Note: the PDK is modified. The flow below ran on ASAP7 with modified .lib files, in which the cells' delays, pin capacitances and power were randomly rescaled. The results are therefore not those of the original ASAP7. The other PDK files (.lef, .gds, wire RC) are unchanged.

===== config.mk =====
export PLATFORM = asap7
export DESIGN_NAME = axi_tg_m
export DESIGN_NICKNAME = d
export VERILOG_FILES = /design/src/rtl/axi_tg_pkg.sv /design/src/rtl/axi_tg_pat_gen.sv /design/src/rtl/axi_tg_m.sv
export SDC_FILE = /design/constraint.sdc
export NUM_CORES = 1
export LEC_CHECK = 0
export ABC_CLOCK_PERIOD_IN_PS = 2000
export BUFFER_PORTS_ARGS = -buffer_cell BUFx2_ASAP7_75t_R
export CAP_MARGIN = 30
export CORE_UTILIZATION = 55
export CORNER = WC
export DETAILED_ROUTE_END_ITERATION = 8
export HOLD_SLACK_MARGIN = 5.0
export PLACE_DENSITY = 0.95
export SLEW_MARGIN = 10
export SYNTH_ARGS = -nofsm -noshare
export SYNTH_HDL_FRONTEND = slang
export SYNTH_SLANG_ARGS = --single-unit
export WC_NLDM_LIB_FILES = /design/modified/asap7sc7p5t_AO_RVT_SS_nldm_211120.lib /design/modified/asap7sc7p5t_INVBUF_RVT_SS_nldm_220122.lib /design/modified/asap7sc7p5t_OA_RVT_SS_nldm_211120.lib /design/modified/asap7sc7p5t_SIMPLE_RVT_SS_nldm_211120.lib /design/modified/asap7sc7p5t_SEQ_RVT_SS_nldm_220123.lib

===== constraint.sdc =====
# times in ps, capacitances in fF
create_clock -name aclk -period 2000 [get_ports aclk]
set_input_delay 500 -clock aclk [delete_from_list [all_inputs] [get_ports aclk]]
set_output_delay 500 -clock aclk [all_outputs]
set_load 5 [all_outputs]

===== src/rtl/axi_tg_pkg.sv =====
`default_nettype none
// +--------------------------------------------------------------------------+
// | axi_tg_pkg                                                               |
// | Shared types, AXI constants and data-pattern function for axi_tg_m.      |
// | Revision: 1.0                                                            |
// +--------------------------------------------------------------------------+
package axi_tg_pkg;

  typedef enum logic [2:0] {
    ST_IDLE = 3'd0,
    ST_AW   = 3'd1,
    ST_W    = 3'd2,
    ST_B    = 3'd3,
    ST_AR   = 3'd4,
    ST_R    = 3'd5,
    ST_NEXT = 3'd6,
    ST_DONE = 3'd7
  } state_e;

  localparam logic [1:0] AXI_BURST_INCR = 2'b01;
  localparam logic [1:0] AXI_RESP_OKAY  = 2'b00;

  // 32-bit pattern word for beat b of burst k; wraps modulo 2^32.
  function automatic logic [31:0] pat_word(input logic [31:0] seed,
                                           input logic [31:0] burst_idx,
                                           input logic [31:0] beat_idx,
                                           input logic [31:0] burst_len);
    return seed + burst_idx * burst_len + beat_idx;
  endfunction

endpackage
`default_nettype wire


===== src/rtl/axi_tg_pat_gen.sv =====
`default_nettype none
// +--------------------------------------------------------------------------+
// | axi_tg_pat_gen                                                           |
// | Replicates the 32-bit pattern word across the full AXI data width.       |
// | Revision: 1.0                                                            |
// +--------------------------------------------------------------------------+
module axi_tg_pat_gen
  import axi_tg_pkg::*;
#(
  parameter int DATA_W    = 128,
  parameter int BURST_LEN = 16
) (
  input  logic [31:0]       seed,
  input  logic [31:0]       burst_idx,
  input  logic [31:0]       beat_idx,
  output logic [DATA_W-1:0] pattern
);

  logic [31:0] word;

  assign word = pat_word(seed, burst_idx, beat_idx, 32'(BURST_LEN));

  for (genvar i = 0; i < DATA_W / 32; i++) begin : g_rep
    assign pattern[i*32 +: 32] = word;
  end

endmodule
`default_nettype wire


===== src/rtl/axi_tg_m.sv =====
`default_nettype none
// +--------------------------------------------------------------------------+
// | axi_tg_m                                                                 |
// | AXI4 write/read-back traffic generator. Define AXI_TG_CHECK_EN to add    |
// | the AR/R read-back and data comparison after every write burst.          |
// | Revision: 1.0                                                            |
// +--------------------------------------------------------------------------+
module axi_tg_m
  import axi_tg_pkg::*;
#(
  parameter int                DATA_W    = 128,
  parameter int                ADDR_W    = 64,
  parameter int                BURST_LEN = 16,
  parameter int                BURST_NUM = 8,
  parameter logic [ADDR_W-1:0] BASE_ADDR = '0
) (
  input  logic                  aclk,
  input  logic                  areset,
  input  logic                  start,
  input  logic                  loop,
  output logic                  busy,
  output logic                  done,
  output logic                  err,
  output logic [15:0]           err_cnt,
  output logic                  awvalid,
  input  logic                  awready,
  output logic [ADDR_W-1:0]     awaddr,
  output logic [7:0]            awlen,
  output logic [2:0]            awsize,
  output logic [1:0]            awburst,
  output logic [3:0]            awcache,
  output logic [1:0]            awid,
  output logic                  awlock,
  output logic [2:0]            awprot,
  output logic [3:0]            awqos,
  output logic [3:0]            awregion,
  output logic [17:0]           awuser,
  output logic                  wvalid,
  input  logic                  wready,
  output logic [DATA_W-1:0]     wdata,
  output logic [DATA_W/8-1:0]   wstrb,
  output logic                  wlast,
  input  logic                  bvalid,
  output logic                  bready,
  input  logic [1:0]            bresp,
  output logic                  arvalid,
  input  logic                  arready,
  output logic [ADDR_W-1:0]     araddr,
  output logic [7:0]            arlen,
  output logic [2:0]            arsize,
  output logic [1:0]            arburst,
  output logic [3:0]            arcache,
  output logic [1:0]            arid,
  output logic                  arlock,
  output logic [2:0]            arprot,
  output logic [3:0]            arqos,
  output logic [3:0]            arregion,
  output logic [17:0]           aruser,
  input  logic                  rvalid,
  output logic                  rready,
  input  logic [DATA_W-1:0]     rdata,
  input  logic [1:0]            rresp,
  input  logic                  rlast
);

  localparam int                STRB_W      = DATA_W / 8;
  localparam logic [2:0]        AXI_SIZE    = 3'($clog2(STRB_W));
  localparam logic [7:0]        AXI_LEN     = 8'(BURST_LEN - 1);
  localparam logic [ADDR_W-1:0] BURST_BYTES = ADDR_W'(BURST_LEN * STRB_W);
  localparam logic [31:0]       LAST_BEAT   = 32'(BURST_LEN - 1);
  localparam logic [31:0]       LAST_BURST  = 32'(BURST_NUM - 1);

  state_e              state_q, state_d;
  logic [31:0]         seed_q, seed_d;
  logic [31:0]         burst_q, burst_d;
  logic [31:0]         beat_q, beat_d;
  logic [ADDR_W-1:0]   addr_q, addr_d;
  logic                err_q, err_d;
  logic [15:0]         err_cnt_q, err_cnt_d;
  logic                err_inc;
  logic                beat_is_last;
  logic [DATA_W-1:0]   pattern;

  // One generator serves both directions: W and R never overlap in time.
  axi_tg_pat_gen #(
    .DATA_W    (DATA_W),
    .BURST_LEN (BURST_LEN)
  ) u_pat_gen (
    .seed      (seed_q),
    .burst_idx (burst_q),
    .beat_idx  (beat_q),
    .pattern   (pattern)
  );

  assign beat_is_last = (beat_q == LAST_BEAT);

  always_comb begin
    state_d   = state_q;
    seed_d    = seed_q;
    burst_d   = burst_q;
    beat_d    = beat_q;
    addr_d    = addr_q;
    err_inc   = 1'b0;
    case (state_q)
      ST_IDLE, ST_DONE: begin
        if (start) begin
          state_d = ST_AW;
          seed_d  = '0;
          burst_d = '0;
          beat_d  = '0;
          addr_d  = BASE_ADDR;
        end
      end
      ST_AW: begin
        if (awready) begin
          state_d = ST_W;
          beat_d  = '0;
        end
      end
      ST_W: begin
        if (wready) begin
          beat_d = beat_q + 32'd1;
          if (beat_is_last) state_d = ST_B;
        end
      end
      ST_B: begin
        if (bvalid) begin
          err_inc = (bresp != AXI_RESP_OKAY);
`ifdef AXI_TG_CHECK_EN
          state_d = ST_AR;
`else
          state_d = ST_NEXT;
`endif
        end
      end
`ifdef AXI_TG_CHECK_EN
      ST_AR: begin
        if (arready) begin
          state_d = ST_R;
          beat_d  = '0;
        end
      end
      ST_R: begin
        if (rvalid) begin
          beat_d = beat_q + 32'd1;
          // Overrun beats past the burst end carry no expected data or rlast error.
          err_inc = (rresp != AXI_RESP_OKAY)
                  || ((beat_q <= LAST_BEAT) && (rdata != pattern))
                  || (beat_is_last && !rlast)
                  || ((beat_q < LAST_BEAT) && rlast);
          if (rlast) state_d = ST_NEXT;
        end
      end
`endif
      ST_NEXT: begin
        if (burst_q != LAST_BURST) begin
          state_d = ST_AW;
          burst_d = burst_q + 32'd1;
          addr_d  = addr_q + BURST_BYTES;
        end else if (loop) begin
          state_d = ST_AW;
          seed_d  = seed_q + 32'd1;
          burst_d = '0;
          addr_d  = BASE_ADDR;
        end else begin
          state_d = ST_DONE;
        end
      end
      default: state_d = ST_IDLE;
    endcase

    err_d     = err_q | err_inc;
    err_cnt_d = err_cnt_q;
    if (err_inc && (err_cnt_q != 16'hFFFF)) err_cnt_d = err_cnt_q + 16'd1;
  end

  always_ff @(posedge aclk) begin
    if (areset) begin
      state_q   <= ST_IDLE;
      seed_q    <= '0;
      burst_q   <= '0;
      beat_q    <= '0;
      addr_q    <= BASE_ADDR;
      err_q     <= 1'b0;
      err_cnt_q <= '0;
    end else begin
      state_q   <= state_d;
      seed_q    <= seed_d;
      burst_q   <= burst_d;
      beat_q    <= beat_d;
      addr_q    <= addr_d;
      err_q     <= err_d;
      err_cnt_q <= err_cnt_d;
    end
  end

  assign busy    = (state_q != ST_IDLE) && (state_q != ST_DONE);
  assign done    = (state_q == ST_DONE);
  assign err     = err_q;
  assign err_cnt = err_cnt_q;

  assign awvalid  = (state_q == ST_AW);
  assign awaddr   = addr_q;
  assign awlen    = AXI_LEN;
  assign awsize   = AXI_SIZE;
  assign awburst  = AXI_BURST_INCR;
  assign awcache  = 4'b0011;
  assign awid     = 2'b00;
  assign awlock   = 1'b0;
  assign awprot   = 3'b000;
  assign awqos    = 4'b0000;
  assign awregion = 4'b0000;
  assign awuser   = '0;

  assign wvalid = (state_q == ST_W);
  assign wdata  = pattern;
  assign wstrb  = '1;
  assign wlast  = (state_q == ST_W) && beat_is_last;
  assign bready = (state_q == ST_B);

  assign arvalid  = (state_q == ST_AR);
  assign araddr   = addr_q;
  assign arlen    = AXI_LEN;
  assign arsize   = AXI_SIZE;
  assign arburst  = AXI_BURST_INCR;
  assign arcache  = 4'b0011;
  assign arid     = 2'b00;
  assign arlock   = 1'b0;
  assign arprot   = 3'b000;
  assign arqos    = 4'b0000;
  assign arregion = 4'b0000;
  assign aruser   = '0;
  assign rready   = (state_q == ST_R);

`ifndef AXI_TG_CHECK_EN
  logic unused_rd;
  assign unused_rd = ^{arready, rvalid, rdata, rresp, rlast};
`endif

endmodule
`default_nettype wire


===== asap7_excerpts/config.mk =====
# Some lines of asap7/config.mk
# The design's config.mk overrides what is set with ?=.
export DONT_USE_CELLS          = *x1p*_ASAP7* *xp*_ASAP7*
export DONT_USE_CELLS          += SDF* ICG*
export IO_PLACER_H             ?= M4
export IO_PLACER_V             ?= M5
export MIN_ROUTING_LAYER       ?= M2
export MIN_CLK_ROUTING_LAYER   ?= M4
export MAX_ROUTING_LAYER       ?= M7

===== asap7_excerpts/tech.lef =====
# Some lines of asap7/lef/asap7_tech_1x_201209.lef
LAYER M2
  TYPE ROUTING ;
  DIRECTION HORIZONTAL ;
  WIDTH 0.018 ;
  PITCH 0.045 0.036 ;
END M2
LAYER M3
  TYPE ROUTING ;
  DIRECTION VERTICAL ;
  PITCH 0.036 ;
  WIDTH 0.018 ;
END M3
LAYER M4
  TYPE ROUTING ;
  DIRECTION HORIZONTAL ;
  PITCH 0.048 ;
  WIDTH 0.024 ;
END M4
LAYER M5
  TYPE ROUTING ;
  DIRECTION VERTICAL ;
  PITCH 0.048 ;
  WIDTH 0.024 ;
END M5
LAYER M6
  TYPE ROUTING ;
  DIRECTION HORIZONTAL ;
  PITCH 0.064 ;
  WIDTH 0.032 ;
END M6
LAYER M7
  TYPE ROUTING ;
  DIRECTION VERTICAL ;
  PITCH 0.064 ;
  WIDTH 0.032 ;
  TYPE ROUTING ;
  DIRECTION VERTICAL ;
END M7
# Some lines of asap7/lef/asap7sc7p5t_28_R_1x_220121a.lef
SITE asap7sc7p5t
  CLASS CORE ;
  SIZE 0.054 BY 0.270 ;
END asap7sc7p5t

===== asap7_excerpts/setRC.tcl =====
# Some lines of asap7/setRC.tcl
# Resistance in kohm and capacitance in fF, per um of wire. Final timing uses extracted values instead.
set_layer_rc -layer M2 -resistance 4.62311E-02 -capacitance 1.84542E-01
set_layer_rc -layer M3 -resistance 3.63251E-02 -capacitance 1.53955E-01
set_layer_rc -layer M4 -resistance 2.03083E-02 -capacitance 1.89434E-01
set_layer_rc -layer M5 -resistance 1.93005E-02 -capacitance 1.71593E-01
set_layer_rc -layer M6 -resistance 1.18619E-02 -capacitance 1.76146E-01
set_layer_rc -layer M7 -resistance 1.25311E-02 -capacitance 1.47030E-01
set_wire_rc -signal -resistance 3.23151E-02 -capacitance 1.73323E-01
set_wire_rc -clock -resistance 5.13971E-02 -capacitance 1.44549E-01

===== asap7_excerpts/modified/cells.lib =====
/* Modified .lib (not the original ASAP7 values) */
/* An excerpt, not the whole library; the values are the modified ones that the flow read. Cells:
   for some kinds of gate, the type with the most total area after synthesis of the first run. Some
   cells of the worst setup path after layout of the first run are included. Delay tables are given
   for some arcs of that path, cut to the rows and columns near its slews and loads. Of an arc's
   conditions, only those that set its delay on the path are kept. The other tables are samples, cut
   to their first index points. Units and nominal conditions, the same in each file, are given once.
   Other cells, attributes and tables are omitted. */
/* /design/modified/asap7sc7p5t_AO_RVT_SS_nldm_211120.lib (modified) */
library (asap7sc7p5t_AO_RVT_SS_nldm_211120) {
  delay_model : table_lookup;
  capacitive_load_unit (1,ff);
  leakage_power_unit : "1pW";
  time_unit : "1ps";
  voltage_unit : "1V";
  nom_voltage : 0.63;
  lu_table_template (delay_template_7x7_x1) {
    variable_1 : input_net_transition;
    variable_2 : total_output_net_capacitance;
  }
  cell (AO21x1_ASAP7_75t_R) {
    area : 0.08748;
    leakage_power () {
      value : 1723.22;
    }
    pin (Y) {
      direction : output;
      function : "(A1 * A2) + (B)";
      timing () {
        related_pin : "A1";
        timing_sense : positive_unate;
        timing_type : combinational;
        cell_rise (delay_template_7x7_x1) {
          index_1 ("5, 10, 20");
          index_2 ("0.72, 1.44, 2.88");
          values ( \
            "20.8508, 25.2878, 33.4623", \
            "21.9178, 26.3574, 34.5307", \
            "23.9816, 28.3921, 36.5682" \
          );
        }
      }
    }
    pin (A1) {
      direction : input;
      capacitance : 0.360154;
      rise_capacitance : 0.360154;
      fall_capacitance : 0.354942;
    }
    pin (A2) {
      direction : input;
      capacitance : 0.369776;
      rise_capacitance : 0.36961;
      fall_capacitance : 0.369776;
    }
    pin (B) {
      direction : input;
      capacitance : 0.370399;
      rise_capacitance : 0.367739;
      fall_capacitance : 0.370399;
    }
  }
}
/* /design/modified/asap7sc7p5t_INVBUF_RVT_SS_nldm_220122.lib (modified) */
library (asap7sc7p5t_INVBUF_RVT_SS_nldm_211120) {
  lu_table_template (delay_template_7x7_x1) {
    variable_1 : input_net_transition;
    variable_2 : total_output_net_capacitance;
  }
  power_lut_template (power_template_7x7_x1) {
    variable_1 : input_transition_time;
    variable_2 : total_output_net_capacitance;
  }
  cell (BUFx2_ASAP7_75t_R) {
    area : 0.0729;
    leakage_power () {
      value : 2149.93;
    }
    pin (Y) {
      direction : output;
      function : "A";
      timing () {
        related_pin : "A";
        timing_sense : positive_unate;
        timing_type : combinational;
        cell_rise (delay_template_7x7_x1) {
          index_1 ("20, 40");
          index_2 ("2.88, 5.76");
          values ( \
            "49.5903, 63.2243", \
            "59.2142, 72.8609" \
          );
        }
      }
      internal_power () {
        related_pin : "A";
        rise_power (power_template_7x7_x1) {
          index_1 ("5, 10");
          index_2 ("1.44, 2.88");
          values ( \
            "0.0972231, 0.101651", \
            "0.0958791, 0.100159" \
          );
        }
      }
    }
    pin (A) {
      direction : input;
      capacitance : 0.45585;
      rise_capacitance : 0.45585;
      fall_capacitance : 0.455738;
    }
  }
  cell (INVx1_ASAP7_75t_R) {
    area : 0.04374;
    leakage_power () {
      value : 742.516;
    }
    pin (Y) {
      direction : output;
      function : "!A";
      timing () {
        related_pin : "A";
        timing_sense : negative_unate;
        timing_type : combinational;
        cell_rise (delay_template_7x7_x1) {
          index_1 ("10, 20, 40");
          index_2 ("1.44, 2.88");
          values ( \
            "21.8454, 34.1692", \
            "26.6383, 38.9897", \
            "35.6788, 49.0847" \
          );
        }
      }
    }
    pin (A) {
      direction : input;
      capacitance : 0.457225;
      rise_capacitance : 0.457225;
      fall_capacitance : 0.456708;
    }
  }
}
/* /design/modified/asap7sc7p5t_OA_RVT_SS_nldm_211120.lib (modified) */
library (asap7sc7p5t_OA_RVT_SS_nldm_211120) {
  lu_table_template (delay_template_7x7_x1) {
    variable_1 : input_net_transition;
    variable_2 : total_output_net_capacitance;
  }
  cell (OA211x2_ASAP7_75t_R) {
    area : 0.11664;
    pin (Y) {
      direction : output;
      function : "(A1 * B * C) + (A2 * B * C)";
      timing () {
        related_pin : "A1";
        timing_sense : positive_unate;
        timing_type : combinational;
        cell_fall (delay_template_7x7_x1) {
          index_1 ("20, 40, 80");
          index_2 ("1.44, 2.88, 5.76");
          values ( \
            "57.971, 64.7393, 75.4374", \
            "63.1436, 69.9172, 80.6872", \
            "73.222, 80.0607, 90.8876" \
          );
        }
      }
    }
    pin (A1) {
      direction : input;
      capacitance : 0.371065;
      rise_capacitance : 0.369044;
      fall_capacitance : 0.371065;
    }
    pin (A2) {
      direction : input;
      capacitance : 0.39475;
      rise_capacitance : 0.39475;
      fall_capacitance : 0.394381;
    }
    pin (B) {
      direction : input;
      capacitance : 0.299252;
      rise_capacitance : 0.299252;
      fall_capacitance : 0.295147;
    }
    pin (C) {
      direction : input;
      capacitance : 0.307628;
      rise_capacitance : 0.307628;
      fall_capacitance : 0.301981;
    }
  }
  cell (OAI21x1_ASAP7_75t_R) {
    area : 0.11664;
    leakage_power () {
      value : 2061.95;
    }
    pin (Y) {
      direction : output;
      function : "(!A1 * !A2) + (!B)";
    }
    pin (A1) {
      direction : input;
      capacitance : 0.843157;
      rise_capacitance : 0.843157;
      fall_capacitance : 0.835154;
    }
    pin (A2) {
      direction : input;
      capacitance : 0.716981;
      rise_capacitance : 0.716981;
      fall_capacitance : 0.715449;
    }
    pin (B) {
      direction : input;
      capacitance : 0.957399;
      rise_capacitance : 0.956645;
      fall_capacitance : 0.957399;
    }
  }
}
/* /design/modified/asap7sc7p5t_SIMPLE_RVT_SS_nldm_211120.lib (modified) */
library (asap7sc7p5t_SIMPLE_RVT_SS_nldm_211120) {
  lu_table_template (delay_template_7x7_x1) {
    variable_1 : input_net_transition;
    variable_2 : total_output_net_capacitance;
  }
  power_lut_template (power_template_7x7_x1) {
    variable_1 : input_transition_time;
    variable_2 : total_output_net_capacitance;
  }
  cell (AND3x1_ASAP7_75t_R) {
    area : 0.08748;
    leakage_power () {
      value : 1537.96;
    }
    pin (Y) {
      direction : output;
      function : "(A * B * C)";
      timing () {
        related_pin : "A";
        timing_sense : positive_unate;
        timing_type : combinational;
        cell_rise (delay_template_7x7_x1) {
          index_1 ("5, 10, 20");
          index_2 ("0.72, 1.44, 2.88");
          values ( \
            "42.3955, 50.1079, 63.4877", \
            "43.9958, 51.6627, 65.0808", \
            "47.6641, 55.3535, 68.7622" \
          );
        }
      }
    }
    pin (A) {
      direction : input;
      capacitance : 0.356634;
      rise_capacitance : 0.35558;
      fall_capacitance : 0.356634;
    }
    pin (B) {
      direction : input;
      capacitance : 0.332236;
      rise_capacitance : 0.332236;
      fall_capacitance : 0.32629;
    }
    pin (C) {
      direction : input;
      capacitance : 0.331723;
      rise_capacitance : 0.331723;
      fall_capacitance : 0.324627;
    }
  }
  cell (FAx1_ASAP7_75t_R) {
    area : 0.20412;
    leakage_power () {
      value : 1666.96;
    }
    pin (CON) {
      direction : output;
      function : "(!A * !B) + (!A * !CI) + (!B * !CI)";
      timing () {
        related_pin : "CI";
        timing_sense : negative_unate;
        timing_type : combinational;
        when : "(A * !B)";
        cell_fall (delay_template_7x7_x1) {
          index_1 ("40, 80");
          index_2 ("0.72, 1.44, 2.88");
          values ( \
            "38.6495, 46.6754, 62.0498", \
            "51.1007, 61.5618, 79.3853" \
          );
        }
      }
    }
    pin (SN) {
      direction : output;
      function : "(A * B * !CI) + (A * !B * CI) + (!A * B * CI) + (!A * !B * !CI)";
    }
    pin (A) {
      direction : input;
      capacitance : 1.31151;
      rise_capacitance : 1.31151;
      fall_capacitance : 1.30893;
    }
    pin (B) {
      direction : input;
      capacitance : 1.43502;
      rise_capacitance : 1.43423;
      fall_capacitance : 1.43502;
    }
    pin (CI) {
      direction : input;
      capacitance : 1.08896;
      rise_capacitance : 1.08537;
      fall_capacitance : 1.08896;
    }
  }
  cell (NAND2x1_ASAP7_75t_R) {
    area : 0.08748;
    leakage_power () {
      value : 1081.09;
    }
    pin (Y) {
      direction : output;
      function : "(!A) + (!B)";
      timing () {
        related_pin : "A";
        timing_sense : negative_unate;
        timing_type : combinational;
        cell_rise (delay_template_7x7_x1) {
          index_1 ("5, 10");
          index_2 ("0.72, 1.44, 2.88");
          values ( \
            "14.3414, 18.8888, 27.7922", \
            "15.9167, 20.5032, 29.4434" \
          );
        }
      }
    }
    pin (A) {
      direction : input;
      capacitance : 0.656678;
      rise_capacitance : 0.656678;
      fall_capacitance : 0.633618;
    }
    pin (B) {
      direction : input;
      capacitance : 0.656355;
      rise_capacitance : 0.65629;
      fall_capacitance : 0.656355;
    }
  }
  cell (NOR2x1_ASAP7_75t_R) {
    area : 0.08748;
    leakage_power () {
      value : 1190.23;
    }
    pin (Y) {
      direction : output;
      function : "(!A * !B)";
      timing () {
        related_pin : "A";
        timing_sense : negative_unate;
        timing_type : combinational;
        cell_rise (delay_template_7x7_x1) {
          index_1 ("5, 10, 20");
          index_2 ("0.72, 1.44, 2.88");
          values ( \
            "13.2475, 17.6651, 26.4038", \
            "14.798, 19.2483, 28.023", \
            "17.4821, 21.9657, 30.7938" \
          );
        }
      }
    }
    pin (A) {
      direction : input;
      capacitance : 0.930803;
      rise_capacitance : 0.903961;
      fall_capacitance : 0.930803;
    }
    pin (B) {
      direction : input;
      capacitance : 0.946097;
      rise_capacitance : 0.946097;
      fall_capacitance : 0.944392;
    }
  }
  cell (OR3x1_ASAP7_75t_R) {
    area : 0.08748;
    leakage_power () {
      value : 1009.46;
    }
    pin (Y) {
      direction : output;
      function : "(A) + (B) + (C)";
      timing () {
        related_pin : "C";
        timing_sense : positive_unate;
        timing_type : combinational;
        cell_fall (delay_template_7x7_x1) {
          index_1 ("10, 20, 40");
          index_2 ("0.72, 1.44");
          values ( \
            "66.4248, 74.719", \
            "69.4347, 77.7162", \
            "74.9423, 83.2139" \
          );
        }
      }
    }
    pin (A) {
      direction : input;
      capacitance : 0.472294;
      rise_capacitance : 0.472294;
      fall_capacitance : 0.471658;
    }
    pin (B) {
      direction : input;
      capacitance : 0.439377;
      rise_capacitance : 0.433706;
      fall_capacitance : 0.439377;
    }
    pin (C) {
      direction : input;
      capacitance : 0.439825;
      rise_capacitance : 0.432141;
      fall_capacitance : 0.439825;
    }
  }
  cell (TIEHIx1_ASAP7_75t_R) {
    area : 0.04374;
    leakage_power () {
      value : 0.710968;
    }
    pin (H) {
      direction : output;
      function : "1";
    }
  }
  cell (XNOR2x2_ASAP7_75t_R) {
    area : 0.16038;
    leakage_power () {
      value : 3181.56;
    }
    pin (Y) {
      direction : output;
      function : "(A * B) + (!A * !B)";
      timing () {
        related_pin : "A";
        timing_sense : negative_unate;
        timing_type : combinational;
        when : "!B";
        cell_fall (delay_template_7x7_x1) {
          index_1 ("160, 320");
          index_2 ("1.44, 2.88, 5.76");
          values ( \
            "124.115, 132.316, 145.658", \
            "152.282, 160.487, 173.867" \
          );
        }
      }
      internal_power () {
        related_pin : "B";
        when : "!A";
        rise_power (power_template_7x7_x1) {
          index_1 ("5, 10");
          index_2 ("1.44, 2.88");
          values ( \
            "0.440269, 0.44655", \
            "0.43624, 0.442389" \
          );
        }
      }
    }
    pin (A) {
      direction : input;
      capacitance : 0.793928;
      rise_capacitance : 0.793212;
      fall_capacitance : 0.793928;
    }
    pin (B) {
      direction : input;
      capacitance : 0.755736;
      rise_capacitance : 0.755736;
      fall_capacitance : 0.68081;
    }
  }
}
/* /design/modified/asap7sc7p5t_SEQ_RVT_SS_nldm_220123.lib (modified) */
library (asap7sc7p5t_SEQ_RVT_SS_nldm_220123) {
  lu_table_template (delay_template_7x7) {
    variable_1 : input_net_transition;
    variable_2 : total_output_net_capacitance;
  }
  power_lut_template (passive_power_template_7x1) {
    variable_1 : input_transition_time;
  }
  cell (DFFHQNx1_ASAP7_75t_R) {
    area : 0.2916;
    leakage_power () {
      value : 3305.65;
    }
    pin (QN) {
      direction : output;
      function : "IQN";
      timing () {
        related_pin : "CLK";
        timing_sense : non_unate;
        timing_type : rising_edge;
        cell_rise (delay_template_7x7) {
          index_1 ("20, 40");
          index_2 ("5.76, 11.52, 23.04");
          values ( \
            "175.774, 233.525, 345.92", \
            "186.101, 243.86, 356.276" \
          );
        }
      }
    }
    pin (CLK) {
      direction : input;
      capacitance : 0.343911;
      rise_capacitance : 0.343857;
      fall_capacitance : 0.343911;
      internal_power () {
        when : "(!D * !QN)";
        fall_power (passive_power_template_7x1) {
          index_1 ("5, 10");
          values ( \
            "0.324937, 0.323423" \
          );
        }
      }
    }
    pin (D) {
      direction : input;
      capacitance : 0.404039;
      rise_capacitance : 0.404039;
      fall_capacitance : 0.399366;
    }
    ff (IQN,IQNN) {
      clocked_on : "CLK";
      next_state : "!D";
    }
  }
}

Results with the modified .lib:
Word-level counts from Yosys, hierarchy flattened --
Index checks and enable logic that the tools add are counted. W data, S select, Z words.
Cells by class: $mul 0, div/mod/pow operators 0, shift operators 0, eq/ne operators 19, bitwise logic cells 1, $lt $le $gt $ge 0, multiplexer cells 24, $add $sub $neg 7, reduce and logical (&&, ||, !) cells 13
Operator list (count):
- $mux W32 | 7
- $mux W64 | 3
- $pmux W32 S2 | 2
- $pmux W64 S2 | 1
- $add A32 B1 Y32 const B | 3
- $pmux W32 S3 | 1
- $add A32 B32 Y32 | 2
- $add A64 B9 Y64 const B | 1
- $eq A32 B4 Y1 const B | 1
- $ne A32 B3 Y1 const B | 1
- $mux W3 | 7
- $add A16 B1 Y16 const B | 1
- $ne A16 B16 Y1 const B | 1
- $pmux W3 S5 | 1
- $eq A3 B3 Y1 const B | 4
- $ne A2 B2 Y1 const B | 4
- $reduce_and A4 Y1 | 2
- $eq A3 B2 Y1 const B | 2
- $ne A2 B1 Y1 const B | 3
- $ne A3 B3 Y1 const B | 2
- $reduce_bool A3 Y1 | 2
- $reduce_and A5 Y1 | 1
- $reduce_bool A2 Y1 | 2
- $eq A3 B1 Y1 const B | 1
- other kinds (6) | 9
Word-level totals: output and inout bits 395, input port bits 142, register bits after elaboration 180, bits in read-only memories 0, memories kept 0, memory bits (writable) 0, latch bits 0

Longest topological paths before layout --
Gate-level depths: netlist of the first run.
depth in word-level cells 4, depth in mapped cells 14

Cells and area by module --
Synthesis of the first run repeated with hierarchy kept, for this count alone.
Second synthesis, totals: cells, all modules 1860, area total of the unflattened synthesis 204.324 sq um
Modules (own cells, without submodules):
- axi_tg_m | cells an instance 1435, instances 1, seq. area each 50.155 sq um, area each 157.887 sq um
- axi_tg_pat_gen | cells an instance 425, instances 1, seq. area each 0.000 sq um, area each 46.437 sq um

Worst setup path after synthesis of the first run --
No wires, ideal clock.
path type register -> output, start point reg beat_q[1], end point out wdata[123], buffers on the path 2, arrival time 1022.1 ps, cell stages (with the launch flop) 15, required time 1500.0 ps, setup slack 477.9 ps, cells stage by stage DFFHQNx1 -> BUFx2 -> XNOR2x2 -> OR3x1 -> INVx1 -> FAx1 -> MAJx2 -> OR2x2 -> OA211x2 -> OA211x2 -> OA31x2 -> OA211x2 -> OA211x2 -> XNOR2x2 -> BUFx2
Between the ends: word-level cells in the longest chain between the ends 1
Ends and longest elaborated chain:
- start: declaration | RTL line axi_tg_m.sv:76 | logic [31:0] beat_q, beat_d;
- start signal: assignment | RTL line axi_tg_m.sv:190 | beat_q <= beat_d;
- $add A32 B32 Y32 | RTL line axi_tg_pkg.sv:28 | return seed + burst_idx * burst_len + beat_idx;
- end: declaration | RTL line axi_tg_m.sv:40 | output logic [DATA_W-1:0] wdata,
Every way passes these cells.

Final worst setup path of the first run --
start point reg beat_q[1], end point out wdata[59]
The elaborated chain is that of the path after synthesis.

Cells and area after synthesis of the first run, for the excerpt's cell types --
Instances and area:
- DFFHQNx1 | count 172, total area 50.155 sq um
- BUFx2 | count 414, total area 30.181 sq um
- XNOR2x2 | count 97, total area 15.557 sq um
- OR3x1 | count 107, total area 9.360 sq um
- INVx1 | count 187, total area 8.179 sq um
- AND3x1 | count 90, total area 7.873 sq um
- FAx1 | count 28, total area 5.715 sq um
- NAND2x1 | count 65, total area 5.686 sq um
- OAI21x1 | count 46, total area 5.365 sq um
- OA211x2 | count 21, total area 2.449 sq um
- NOR2x1 | count 25, total area 2.187 sq um
- AO21x1 | count 20, total area 1.750 sq um
- TIEHIx1 | count 1, total area 0.044 sq um
- types not in the excerpt (26) | count 430, total area 47.677 sq um
- all cells | count 1703, total area 192.179 sq um

Worst setup path after layout of the first run, arc by arc --
With extracted wires. A load is pins plus wire; the timer also models wire resistance, so a delay can differ from the table's value at that load.
Start of the path: path type register -> output, clock arrival at the launching flip-flop 177.8 ps
Arcs:
- DFFHQNx1 | arc CLK -> QN, transitions rise -> rise, input wire delay 0.0 ps, input slew 36.2 ps, output load 6.29 fF, cell delay 189.2 ps
- XNOR2x2 | arc A -> Y, transitions rise -> fall, input wire delay 0.6 ps, input slew 162.7 ps, output load 1.00 fF, cell delay 122.1 ps
- OR3x1 | arc C -> Y, transitions fall -> fall, input wire delay 0.1 ps, input slew 28.8 ps, output load 0.47 fF, cell delay 69.0 ps
- INVx1 | arc A -> Y, transitions fall -> rise, input wire delay 0.0 ps, input slew 28.9 ps, output load 2.15 fF, cell delay 36.9 ps
- FAx1 | arc CI -> CON, transitions rise -> fall, input wire delay 0.2 ps, input slew 50.7 ps, output load 2.85 fF, cell delay 66.2 ps
- MAJx2 | arc C -> Y, transitions fall -> fall, input wire delay 0.3 ps, input slew 91.0 ps, output load 0.55 fF, cell delay 70.6 ps
- OR2x2 | arc B -> Y, transitions fall -> fall, input wire delay 0.0 ps, input slew 23.9 ps, output load 1.95 fF, cell delay 62.7 ps
- OA211x2 | arc B -> Y, transitions fall -> fall, input wire delay 0.2 ps, input slew 39.2 ps, output load 0.97 fF, cell delay 69.1 ps
- OA211x2 | arc A1 -> Y, transitions fall -> fall, input wire delay 0.1 ps, input slew 24.0 ps, output load 2.12 fF, cell delay 62.1 ps
- OA31x2 | arc A2 -> Y, transitions fall -> fall, input wire delay 0.2 ps, input slew 31.0 ps, output load 1.74 fF, cell delay 48.1 ps
- OA211x2 | arc A1 -> Y, transitions fall -> fall, input wire delay 0.3 ps, input slew 24.6 ps, output load 3.36 fF, cell delay 67.5 ps
- OA211x2 | arc A1 -> Y, transitions fall -> fall, input wire delay 0.7 ps, input slew 38.5 ps, output load 0.76 fF, cell delay 59.6 ps
- XNOR2x2 | arc B -> Y, transitions fall -> rise, input wire delay 0.1 ps, input slew 23.0 ps, output load 2.27 fF, cell delay 74.8 ps
- BUFx2 | arc A -> Y, transitions rise -> rise, input wire delay 0.2 ps, input slew 38.3 ps, output load 5.34 fF, cell delay 69.7 ps
End of the path: arrival time 1249.1 ps, required time 1500.0 ps, setup slack 250.9 ps

Results with the modified .lib:
==> impl_metrics.env, run 1 <==
export IMPL_wirelength_m2_um=1240
export IMPL_ctsRootBufferMaster="BUFx4"
export IMPL_maximum_number_of_pins_on_one_net_before_global_route_repair=52
export IMPL_gp_congestion=0.595
export IMPL_timing_critical_path_required_ps=1500
export IMPL_cellInternalPower_mw=0.0938
export IMPL_setup_viol=0
export IMPL_drt_iter0_markers=295
export IMPL_postSynthCellCount=1703
export IMPL_status="finished, final reports clean"
export IMPL_dpl_worst_slack_ps=447
export IMPL_crit_reg2reg_launch="araddr[9]"
export IMPL_die_w_um=20.7
export IMPL_rsz0062_at_grt="false"
export IMPL_ir_worst_vdd_mv=0.372
export IMPL_reg2reg_to="araddr[59]"
export IMPL_cp_end_kind="output port"
export IMPL_place_hpwl_um=2950
export IMPL_m3RoutedLength_um=1760
export IMPL_worstSetupStartpointType="flop"
export IMPL_report_final_slew_viol_count=0
export IMPL_totalNegativeSetupSlack_ps=0
export IMPL_power_switching_mw=0.0612
export IMPL_tritoncts="done"
export IMPL_reg2reg_slack_ps=824
export IMPL_power_per_cell_area_nw_per_um2=799
export IMPL_syn_area_um2=192
export IMPL_via_per_inst=7.08
export IMPL_deepest_level_of_the_cts_h_tree=4
export IMPL_area_delta_synth_final_pct=2.95
export IMPL_num_io_pins=537
export IMPL_yosys_cell_types_count=39
export IMPL_ctsHoldBuffers=0
export IMPL_register_area_um2=50.2
export IMPL_wl_per_cell_um=1.95
export IMPL_layout_common_cells="BUFx2 (278), INVx1 (187), DFFHQNx1 (172)"
export IMPL_slew_headroom_pct=17.1
export IMPL_ys_top_cells_by_area="DFFHQNx1 (26%), BUFx2 (16%), XNOR2x2 (8.1%)"
export IMPL_multi_input_area_um2=103
export IMPL_clock_power_share_pct=35.6
export IMPL_final_hold_violation_count=0
export IMPL_seq_power_share_pct=38.7
export IMPL_coreArea_um2=342
export IMPL_clkSinkCount=172
export IMPL_initial_utilization_pct=56.2
export IMPL_crit_fanout=8
export IMPL_timing_worst_slew_pin_value_ps=265
export IMPL_clockBufferDepth=2
export IMPL_critical_path_class="reg2out"
export IMPL_worst_skew_pair_late_latency_ps=180
export IMPL_proportion_of_total_power_due_to_net_switching_pct=38.7
export IMPL_yosys_warnings=1
export IMPL_via_count=13201
export IMPL_final_layout_size_suffix_gt1_share_pct=41.3
export IMPL_synth_async_sr_flop_share_pct=0
export IMPL_drtPass1Iterations=4
export IMPL_path_clk_slew_ps=36
export IMPL_grt_first_pass_wirelength_um=5740
export IMPL_fp_dieArea_um2=428
export IMPL_minimum_clock_period_after_layout_ps=1749
export IMPL_hold_path_startpoint="err_cnt[15]"
export IMPL_drv_max_cap_violation_count=0
export IMPL_groute_layer_m2_usage_pct=21.7
export IMPL_globalRoutem4Util_pct=4.20
export IMPL_port_buffer_count=273
export IMPL_chipHeight_um=20.7
export IMPL_fill_cells=1536
export IMPL_static_leakage_nw=3060
export IMPL_r2r_worst_path_cells=9
export IMPL_gr_usage_all_layers_pct=9.89
export IMPL_fp_row_count=68
export IMPL_routed_wirelength_um=3640
export IMPL_antenna_left=0
export IMPL_min_path_type="reg2reg"
export IMPL_timing_critical_path_arrival_ps=1249
export IMPL_ys_flop_type="DFFHQNx1"
export IMPL_diode_insertion_count_for_antenna_repair=0
export IMPL_timing_hold_worst_endpoint="err_cnt[15]"
export IMPL_drc_violations_left=0
export IMPL_cts_made_buffers=17
export IMPL_grt_pass1_vias=12430
export IMPL_final_net_count=1885
export IMPL_yosys_area_top_type="DFFHQNx1"
export IMPL_m4RoutedLength_um=528
export IMPL_mostFrequentLayoutCell="BUFx2"
export IMPL_synth_yosys_seq_area_share_pct=26.1
export IMPL_global_route_overflow_total=0
export IMPL_cts_repair_resize_count=0
export IMPL_pwr_share_comb_pct=25.7
export IMPL_synth_ff_latch_count=172
export IMPL_whs_path_depth=1
export IMPL_fin_crit_sh_pct=87.5
export IMPL_timing_clock_skew_ps=12.7
export IMPL_grt_use_m3_pct=20.0
export IMPL_final_critical_path_setup_slack_ps=251
export IMPL_fmax_ghz=0.572
export IMPL_netlist_area_leader_share_pct=26.1
export IMPL_post_cts_setup_buffer_count=0
export IMPL_postSynthAreaPerCell_um2=0.113
export IMPL_global_route_peak_usage_layer="M2"
-- layout make-up --
type	count	share of cell area, %
multi-input cells	926	52.3
repair buffers	281	10.4
inverters	187	4.13
tie cells	130	2.87
clock inverters	14	1.21
flip-flops and latches	172	25.3
clock buffers	18	1.79
well taps	136	2.00
-- through the flow --
stage | std cells | hold slack [ps] | total power, mW | util, % | area, µm²
2_1_floorplan | 1831 | 105 | 0.104 | - | 198
3_3_place_gp | 1827 | 109 | 0.103 | 56.0 | 192
3_5_place_dp | 1827 | 110 | 0.104 | 56.0 | 192
4_1_cts | 1859 | 111 | 0.158 | 57.7 | 197
5_1_grt | 1864 | 114 | 0.163 | 57.8 | 198
6_report | 1864 | 111 | 0.158 | 57.8 | 198
-- power groups by stage --
stage               combinational, mW  clock (mW)  sequential, mW
floorplan                      0.0416           0          0.0619
global route                   0.0428      0.0594          0.0613
detailed placement             0.0403           0          0.0636
CTS                            0.0404      0.0567          0.0612
global placement               0.0399           0          0.0636
finish                         0.0406      0.0562          0.0612
-- worst max path at each step --
stage / start / endpoint / slack, ps
3_5_place_dp: beat_q[1] / wdata[59] / 447
4_1_cts: beat_q[1] / wdata[59] / 241
3_3_place_gp: beat_q[1] / wdata[123] / 457
6_report: beat_q[1] / wdata[59] / 251
5_1_grt: beat_q[1] / wdata[59] / 201
2_1_floorplan: beat_q[1] / wdata[123] / 478
-- cells in the mapped netlist, types with 2 or more instances --
cell / number
BUFx3: 2
OR5x1: 22
NOR3x1: 4
INVx1: 187
MAJx2: 40
NOR2x1: 25
NAND2x1: 65
AO21x1: 20
AND3x1: 90
AND4x1: 20
OAI21x1: 46
AOI211x1: 6
XNOR2x1: 5
XOR2x2: 33
DFFHQNx1: 172
AND2x2: 89
OA211x2: 21
OA31x2: 6
OR4x1: 61
AND5x1: 6
FAx1: 28
OR2x2: 63
AO22x1: 2
OR3x1: 107
OA21x2: 48
AOI21x1: 13
XNOR2x2: 97
BUFx2: 414
-- worst max-delay path, cell delays in order (launching register included) --
cell	delay [ps]
DFFHQNx1	189
XNOR2x2	122
OR3x1	69
INVx1	37
FAx1	66
MAJx2	71
OR2x2	63
OA211x2	69
OA211x2	62
OA31x2	48
OA211x2	67
OA211x2	60
XNOR2x2	75
BUFx2	70
-- routing by layer --
metal	part of all wire (%)	vias up
M7	0	-
M6	0	0
M5	3.3	0
M4	14	194
M3	48	1045
M2	34	6910
M1	-	5052
-- state kept, by name, indices dropped and copies added, names as in the netlist --
signal and count:
araddr 56, beat_q 32, burst_q 32, seed_q 32
err_cnt 16, state_q 3, err 1
-- kinds of logic (layout without fill, tap and decap cells) --
group                    Yosys count  count (layout)  synth area share [%]
buffers and inverters            603             500                  20.1
AO/OA/AOI/OAI                    170             170                  10.4
flip-flops                       172             172                  26.1
adder cells (fa/ha/maj)           68              68                  5.71
XOR/XNOR                         135             135                  11.3
AND/OR/NAND/NOR                  553             553                  26.4
other                              2             130                0.0455
Note: power is estimated with default switching activity, not from simulation.
==> run 2: changes to the inputs <==
--- a/config.mk
+++ b/config.mk
@@ -8,9 +8,12 @@
 export ABC_CLOCK_PERIOD_IN_PS = 2000
 export BUFFER_PORTS_ARGS = -buffer_cell BUFx2_ASAP7_75t_R
 export CAP_MARGIN = 30
-export CORE_UTILIZATION = 55
+export CELL_PAD_IN_SITES_DETAIL_PLACEMENT = 1
+export CELL_PAD_IN_SITES_GLOBAL_PLACEMENT = 1
+export CORE_UTILIZATION = 42
 export CORNER = WC
 export DETAILED_ROUTE_END_ITERATION = 8
+export GPL_ROUTABILITY_DRIVEN = 0
 export HOLD_SLACK_MARGIN = 5.0
 export PLACE_DENSITY = 0.95
 export SLEW_MARGIN = 10
Results with the modified .lib:
==> run 2 against run 1 <==
Critical path type unchanged. Wire length up 15%. Maximum frequency increased by 0.41%. Die area is 28% higher. Utilization fell by 13 points. Cell area rose by 0.84%. Worst setup slack gained 7.1 ps. Highest routed layer unchanged. Via count decreased by 0.38%. Total power grew 8.6%. Register-to-register slack gained 2 ps. Global-route usage shrank 0.79 points. Count of clock-buffer cells in the layout increased by 2.
==> impl_metrics.env, run 2 (same netlist as run 1, synthesis figures left out) <==
export IMPL_via_per_inst=6.98
export IMPL_numPlacedInstances=1848
export IMPL_final_critical_path_setup_slack_ps=258
export IMPL_clkSinkCount=172
export IMPL_tritoncts="done"
export IMPL_clockBufferDepth=2
export IMPL_drv_max_cap_violation_count=0
export IMPL_status="finished, final reports clean"
export IMPL_static_leakage_nw=3110
export IMPL_drt_iter0_markers=353
export IMPL_wl_per_cell_um=2.23
export IMPL_timing_clock_skew_ps=11.2
export IMPL_grt_use_m3_pct=18.6
export IMPL_setup_viol=0
export IMPL_power_per_cell_area_nw_per_um2=860
export IMPL_drtPass1Iterations=4
export IMPL_port_buffer_count=273
export IMPL_critical_path_class="reg2out"
export IMPL_report_power_total_mw=0.172
export IMPL_diode_insertion_count_for_antenna_repair=0
export IMPL_initial_utilization_pct=42.8
export IMPL_cts_repair_resize_count=0
export IMPL_timing_critical_path_arrival_ps=1242
export IMPL_report_final_slew_viol_count=0
export IMPL_post_cts_setup_buffer_count=0
export IMPL_via_count=13151
export IMPL_worstSetupStartpointType="flop"
export IMPL_maximum_number_of_pins_on_one_net_before_global_route_repair=52
export IMPL_final_layout_size_suffix_gt1_share_pct=41.3
export IMPL_global_route_peak_usage_layer="M2"
export IMPL_finalNonFillerCells=1885
export IMPL_dpl_worst_slack_ps=432
export IMPL_global_route_overflow_total=0
export IMPL_minimum_clock_period_after_layout_ps=1742
export IMPL_area_delta_synth_final_pct=3.82
export IMPL_num_io_pins=537
export IMPL_routed_wirelength_um=4200
export IMPL_fp_row_count=78
export IMPL_drc_violations_left=0
export IMPL_fin_crit_sh_pct=87.1
export IMPL_grt_pass1_vias=13088
export IMPL_final_net_count=1886
export IMPL_largest_register_ff_count=56
export IMPL_rsz0062_at_grt="false"
export IMPL_grt_first_pass_wirelength_um=6640
export IMPL_ctsRootBufferMaster="BUFx8"
export IMPL_cts_made_buffers=17
export IMPL_ir_worst_vdd_mv=0.561
export IMPL_groute_layer_m2_usage_pct=19.8
export IMPL_coreArea_um2=449
export IMPL_totalNegativeSetupSlack_ps=0
export IMPL_slew_headroom_pct=20.0
export IMPL_timing_hold_ws_ps=111
export IMPL_mostFrequentLayoutCell="BUFx2"
export IMPL_chipHeight_um=23.4
export IMPL_timing_critical_path_required_ps=1500
export IMPL_crit_fanout=8
export IMPL_place_hpwl_um=3400
export IMPL_antenna_left=0
export IMPL_ctsHoldBuffers=0
export IMPL_fill_cells=2958
export IMPL_deepest_level_of_the_cts_h_tree=4
export IMPL_globalRoutem4Util_pct=3.61
export IMPL_timing_worst_slew_pin_value_ps=256
export IMPL_final_hold_violation_count=0
export IMPL_layout_common_cells="BUFx2 (278), INVx1 (187), DFFHQNx1 (172)"
export IMPL_path_clk_slew_ps=28
export IMPL_gr_usage_all_layers_pct=9.11
export IMPL_min_path_type="reg2reg"
export IMPL_cp_end_kind="output port"
export IMPL_worst_skew_pair_late_latency_ps=162
export IMPL_die_w_um=23.4
export IMPL_fmax_ghz=0.574
export IMPL_fp_dieArea_um2=547
-- run 2: cell types whose count changed in the layout (fill, tap and decap cells not counted), sizes merged --
cell,change
BUF,+3
INV,+1
CKINVDC,-3
-- run 2: worst paths after layout --
kind	startpoint	to	slack [ps]	cells after the start
worst max-delay path	beat_q[1]	wdata[27]	258	13
worst min-delay path	err_cnt[15]	err_cnt[15]	111	1
worst max register to register	araddr[9]	araddr[63]	826	9
worst min register to register	err_cnt[15]	err_cnt[15]	111	1
-- run 2: per-stage QoR --
stage / area [µm²] / utilization, %
after floorplan: 198 / -
after global placement: 192 / 42.8
after detailed placement: 192 / 42.8
after CTS: 199 / 44.3
after global routing: 200 / 44.4
final: 200 / 44.4
-- run 2: report_power, final --
group | switching (mW) | internal, mW
combinational | 0.0301 | 0.00909
sequential | 0.00233 | 0.0589
clock | 0.0300 | 0.0381
-- run 2: layer usage --
layer / share of wire [%] / routed length [µm]
M7: 0 / 0
M6: 0 / 0
M5: 3.2 / 134
M4: 11 / 462
M3: 48 / 2030
M2: 37 / 1570
-- run 2: layout make-up --
| class | instances | area (µm²) | area share, % |
|---|---|---|---|
| clock inverters | 12 | 1.06 | 0.533 |
| multi-input cells | 926 | 103 | 51.8 |
| well taps | 156 | 4.55 | 2.28 |
| tie cells | 130 | 5.69 | 2.85 |
| inverters | 187 | 8.18 | 4.10 |
| flip-flops and latches | 172 | 50.2 | 25.1 |
| repair buffers | 282 | 20.6 | 10.3 |
| clock buffers | 20 | 5.86 | 2.94 |
-- run 2: critical path, cell delays in order, from the launching register on --
cell and delay, ps:
DFFHQNx1 190, XNOR2x2 124, OR3x1 69, INVx1 37, FAx1 69, MAJx2 72, OR2x2 63, OA211x2 69
OA211x2 63, OA31x2 48, OA211x2 67, OA211x2 60, XNOR2x2 76, BUFx2 70
==> run 3: changes to the inputs <==
--- a/config.mk
+++ b/config.mk
@@ -5,17 +5,18 @@
 export SDC_FILE = /design/constraint.sdc
 export NUM_CORES = 1
 export LEC_CHECK = 0
-export ABC_CLOCK_PERIOD_IN_PS = 2000
+export ABC_AREA = 1
+export ABC_CLOCK_PERIOD_IN_PS = 1770
 export BUFFER_PORTS_ARGS = -buffer_cell BUFx2_ASAP7_75t_R
 export CAP_MARGIN = 30
 export CELL_PAD_IN_SITES_DETAIL_PLACEMENT = 1
 export CELL_PAD_IN_SITES_GLOBAL_PLACEMENT = 1
-export CORE_UTILIZATION = 42
+export CORE_UTILIZATION = 41
 export CORNER = WC
 export DETAILED_ROUTE_END_ITERATION = 8
 export GPL_ROUTABILITY_DRIVEN = 0
 export HOLD_SLACK_MARGIN = 5.0
-export PLACE_DENSITY = 0.95
+export PLACE_DENSITY = 0.94
 export SLEW_MARGIN = 10
 export SYNTH_ARGS = -nofsm -noshare
 export SYNTH_HDL_FRONTEND = slang
==> constraint.sdc (replaced) <==
# times in ps, capacitances in fF
create_clock -name aclk -period 1770 [get_ports aclk]
set_input_delay 442.5 -clock aclk [delete_from_list [all_inputs] [get_ports aclk]]
set_output_delay 442.5 -clock aclk [all_outputs]
set_load 5 [all_outputs]
Results with the modified .lib:
==> run 3 against run 2 <==
Die area rose by 32%. Final cell count grew 46%. Synthesized area up 32%. Critical path depth shrank 1. Critical path type unchanged. Register-to-register slack lost 58 ps. Largest cell class unchanged. Global-route usage up 0.49 points. Utilization shrank 0.85 points. Synthesized cell count increased by 46%. Largest power group unchanged. Non-clock buffer count fell by 1.
==> impl_metrics.env, run 3 <==
export IMPL_rsz0062_at_grt="false"
export IMPL_status="finished, final reports clean"
export IMPL_syn_area_um2=254
export IMPL_slew_headroom_pct=24.0
export IMPL_num_io_pins=537
export IMPL_mostFrequentLayoutCell="INVx1"
export IMPL_max_stage_delay_ps=173
export IMPL_setup_viol=0
export IMPL_ir_worst_vdd_mv=0.730
export IMPL_via_per_inst=6.74
export IMPL_register_area_um2=50.2
export IMPL_report_power_total_mw=0.225
export IMPL_clkSinkCount=172
export IMPL_crit_fanout=5
export IMPL_postSynthAreaPerCell_um2=0.102
export IMPL_fmax_ghz=0.682
export IMPL_clockBufferDepth=2
export IMPL_static_leakage_nw=3780
export IMPL_tritoncts="done"
export IMPL_worst_skew_pair_late_latency_ps=169
export IMPL_timing_critical_path_arrival_ps=1024
export IMPL_area_delta_synth_final_pct=4.80
export IMPL_die_w_um=26.9
export IMPL_cts_made_buffers=17
export IMPL_timing_worst_slew_pin_value_ps=243
export IMPL_post_cts_setup_buffer_count=0
export IMPL_fp_dieArea_um2=722
export IMPL_synth_ff_latch_count=172
export IMPL_chipHeight_um=26.9
export IMPL_worstSetupStartpointType="flop"
export IMPL_cpMostUsedCell="NAND2x1"
export IMPL_final_net_count=2718
export IMPL_ctsHoldBuffers=0
export IMPL_timing_clock_skew_ps=13.2
export IMPL_coreArea_um2=610
export IMPL_totalNegativeSetupSlack_ps=0
export IMPL_path_clk_slew_ps=30
export IMPL_global_route_overflow_total=0
export IMPL_critical_path_class="reg2out"
export IMPL_report_final_slew_viol_count=0
export IMPL_yosys_warnings=1
export IMPL_drt_iter0_markers=214
export IMPL_yosys_area_top_type="DFFHQNx1"
export IMPL_grt_pass1_vias=18258
export IMPL_ctsRootBufferMaster="BUFx8"
export IMPL_final_layout_size_suffix_gt1_share_pct=21.4
export IMPL_antenna_left=0
export IMPL_drc_violations_left=0
export IMPL_crit_path_top_delay_cell="FAx1"
export IMPL_gr_usage_all_layers_pct=9.60
export IMPL_fill_cells=4309
export IMPL_drtPass1Iterations=4
export IMPL_fp_row_count=91
export IMPL_grt_first_pass_wirelength_um=9120
export IMPL_synth_async_sr_flop_share_pct=0
export IMPL_min_path_type="reg2reg"
export IMPL_cts_repair_resize_count=0
export IMPL_diode_insertion_count_for_antenna_repair=0
export IMPL_routed_wirelength_um=5770
export IMPL_final_hold_violation_count=0
export IMPL_postSynthCellCount=2480
export IMPL_deepest_level_of_the_cts_h_tree=4
export IMPL_crit_chain="INVx1, FAx1, XOR2x2, NAND2x1, NOR2x1, AND2x2, AND3x1, AOI21x1, INVx1, NAND2x1, NAND2x1, BUFx2"
export IMPL_cp_end_kind="output port"
export IMPL_ys_flop_type="DFFHQNx1"
export IMPL_fin_crit_sh_pct=82.9
export IMPL_maximum_number_of_pins_on_one_net_before_global_route_repair=57
export IMPL_timing_critical_path_required_ps=1328
export IMPL_netlist_top_cells_count="INVx1 (468), BUFx2 (332), NAND2x1 (327), NOR2x1 (291), AOI21x1 (251)"
export IMPL_drv_max_cap_violation_count=0
export IMPL_multi_input_area_um2=155
export IMPL_yosys_cell_count_top_type="INVx1"
export IMPL_minimum_clock_period_after_layout_ps=1467
export IMPL_power_per_cell_area_nw_per_um2=846
export IMPL_synth_yosys_seq_area_share_pct=19.8
export IMPL_place_hpwl_um=4560
export IMPL_wl_per_cell_um=2.10
export IMPL_initial_utilization_pct=41.6
export IMPL_layout_common_cells="INVx1 (466), NAND2x1 (327), NOR2x1 (291)"
export IMPL_ys_top_cells_by_area="DFFHQNx1 (20%), AOI21x1 (12%), NAND2x1 (11%)"
export IMPL_port_buffer_count=273
export IMPL_via_count=18492
export IMPL_largest_register_ff_count=56
export IMPL_yosys_cell_types_count=39
export IMPL_netlist_area_leader_share_pct=19.8
## run 3: cell count changes in the layout (fill, tap and decap cells not counted), sizes merged, moves of 60 or more
cell / delta
XNOR2: -92
AOI21: +238
NAND2: +263
NAND3: +70
NOR2: +266
OR3: -92
OR4: -60
AO21: +60
OR2: -60
INV: +291
## run 3: critical path: cells and delay by family (launching register included)
family                     cells  cell delay (ps)
buffers and inverters          3              171
DFF                            1              162
and+or+nand+nor                6              198
xor gates and xnor gates       1              132
AOI/OAI and AO/OA              1               18
adders and majority gates      1              173
## run 3: logic make-up after synthesis
kind of cell	share of synthesized area [%]
and+or+nand+nor	33.7
AOI/OAI and AO/OA	20.2
DFF	19.8
buffers and inverters	19.3
xor gates and xnor gates	4.17
adders and majority gates	2.77
other	0.0345
## run 3: worst paths after layout
kind,end,startpoint,slack [ps],depth (start not counted)
hold / removal,err_cnt[15],err_cnt[15],109,1
setup / recovery,wdata[125],beat_q[13],303,12
hold reg to reg,err_cnt[15],err_cnt[15],109,1
setup reg to reg,araddr[39],state_q[2],769,10
## run 3: final cells by class
cell class | count | area share, %
Tap cell | 182 | 2.00
Tie cell | 130 | 2.14
Clock buffer | 20 | 2.12
Timing Repair Buffer | 281 | 7.87
Multi-Input combinational cell | 1464 | 58.1
Sequential cell | 172 | 18.9
Inverter | 482 | 8.09
Clock inverter | 12 | 0.801
## run 3: power breakdown
part	leakage, nW	switching, mW	internal, mW
sequential	453	0.00161	0.0665
clock	162	0.0373	0.0425
combinational	3170	0.0611	0.0122
## run 3: per-layer routing
metal | vias up | global-route usage, % | wire (µm)
M7 | - | 0 | 0
M6 | 0 | 0 | 0
M5 | 0 | 2.11 | 153
M4 | 198 | 3.07 | 607
M3 | 990 | 19.8 | 2830
M2 | 10016 | 21.6 | 2180
M1 | 7288 | - | -
## run 3: metrics by stage
step / util [%] / hold slack (ps) / std cells / cell area [µm²] / setup slack, ps
floorplan: - / 105 / 2608 / 259 / 543
global placement: 42.3 / 107 / 2711 / 258 / 498
detailed placement: 42.3 / 109 / 2711 / 258 / 480
CTS: 43.6 / 110 / 2743 / 266 / 286
global route: 43.6 / 114 / 2743 / 266 / 229
finish: 43.6 / 109 / 2743 / 266 / 303
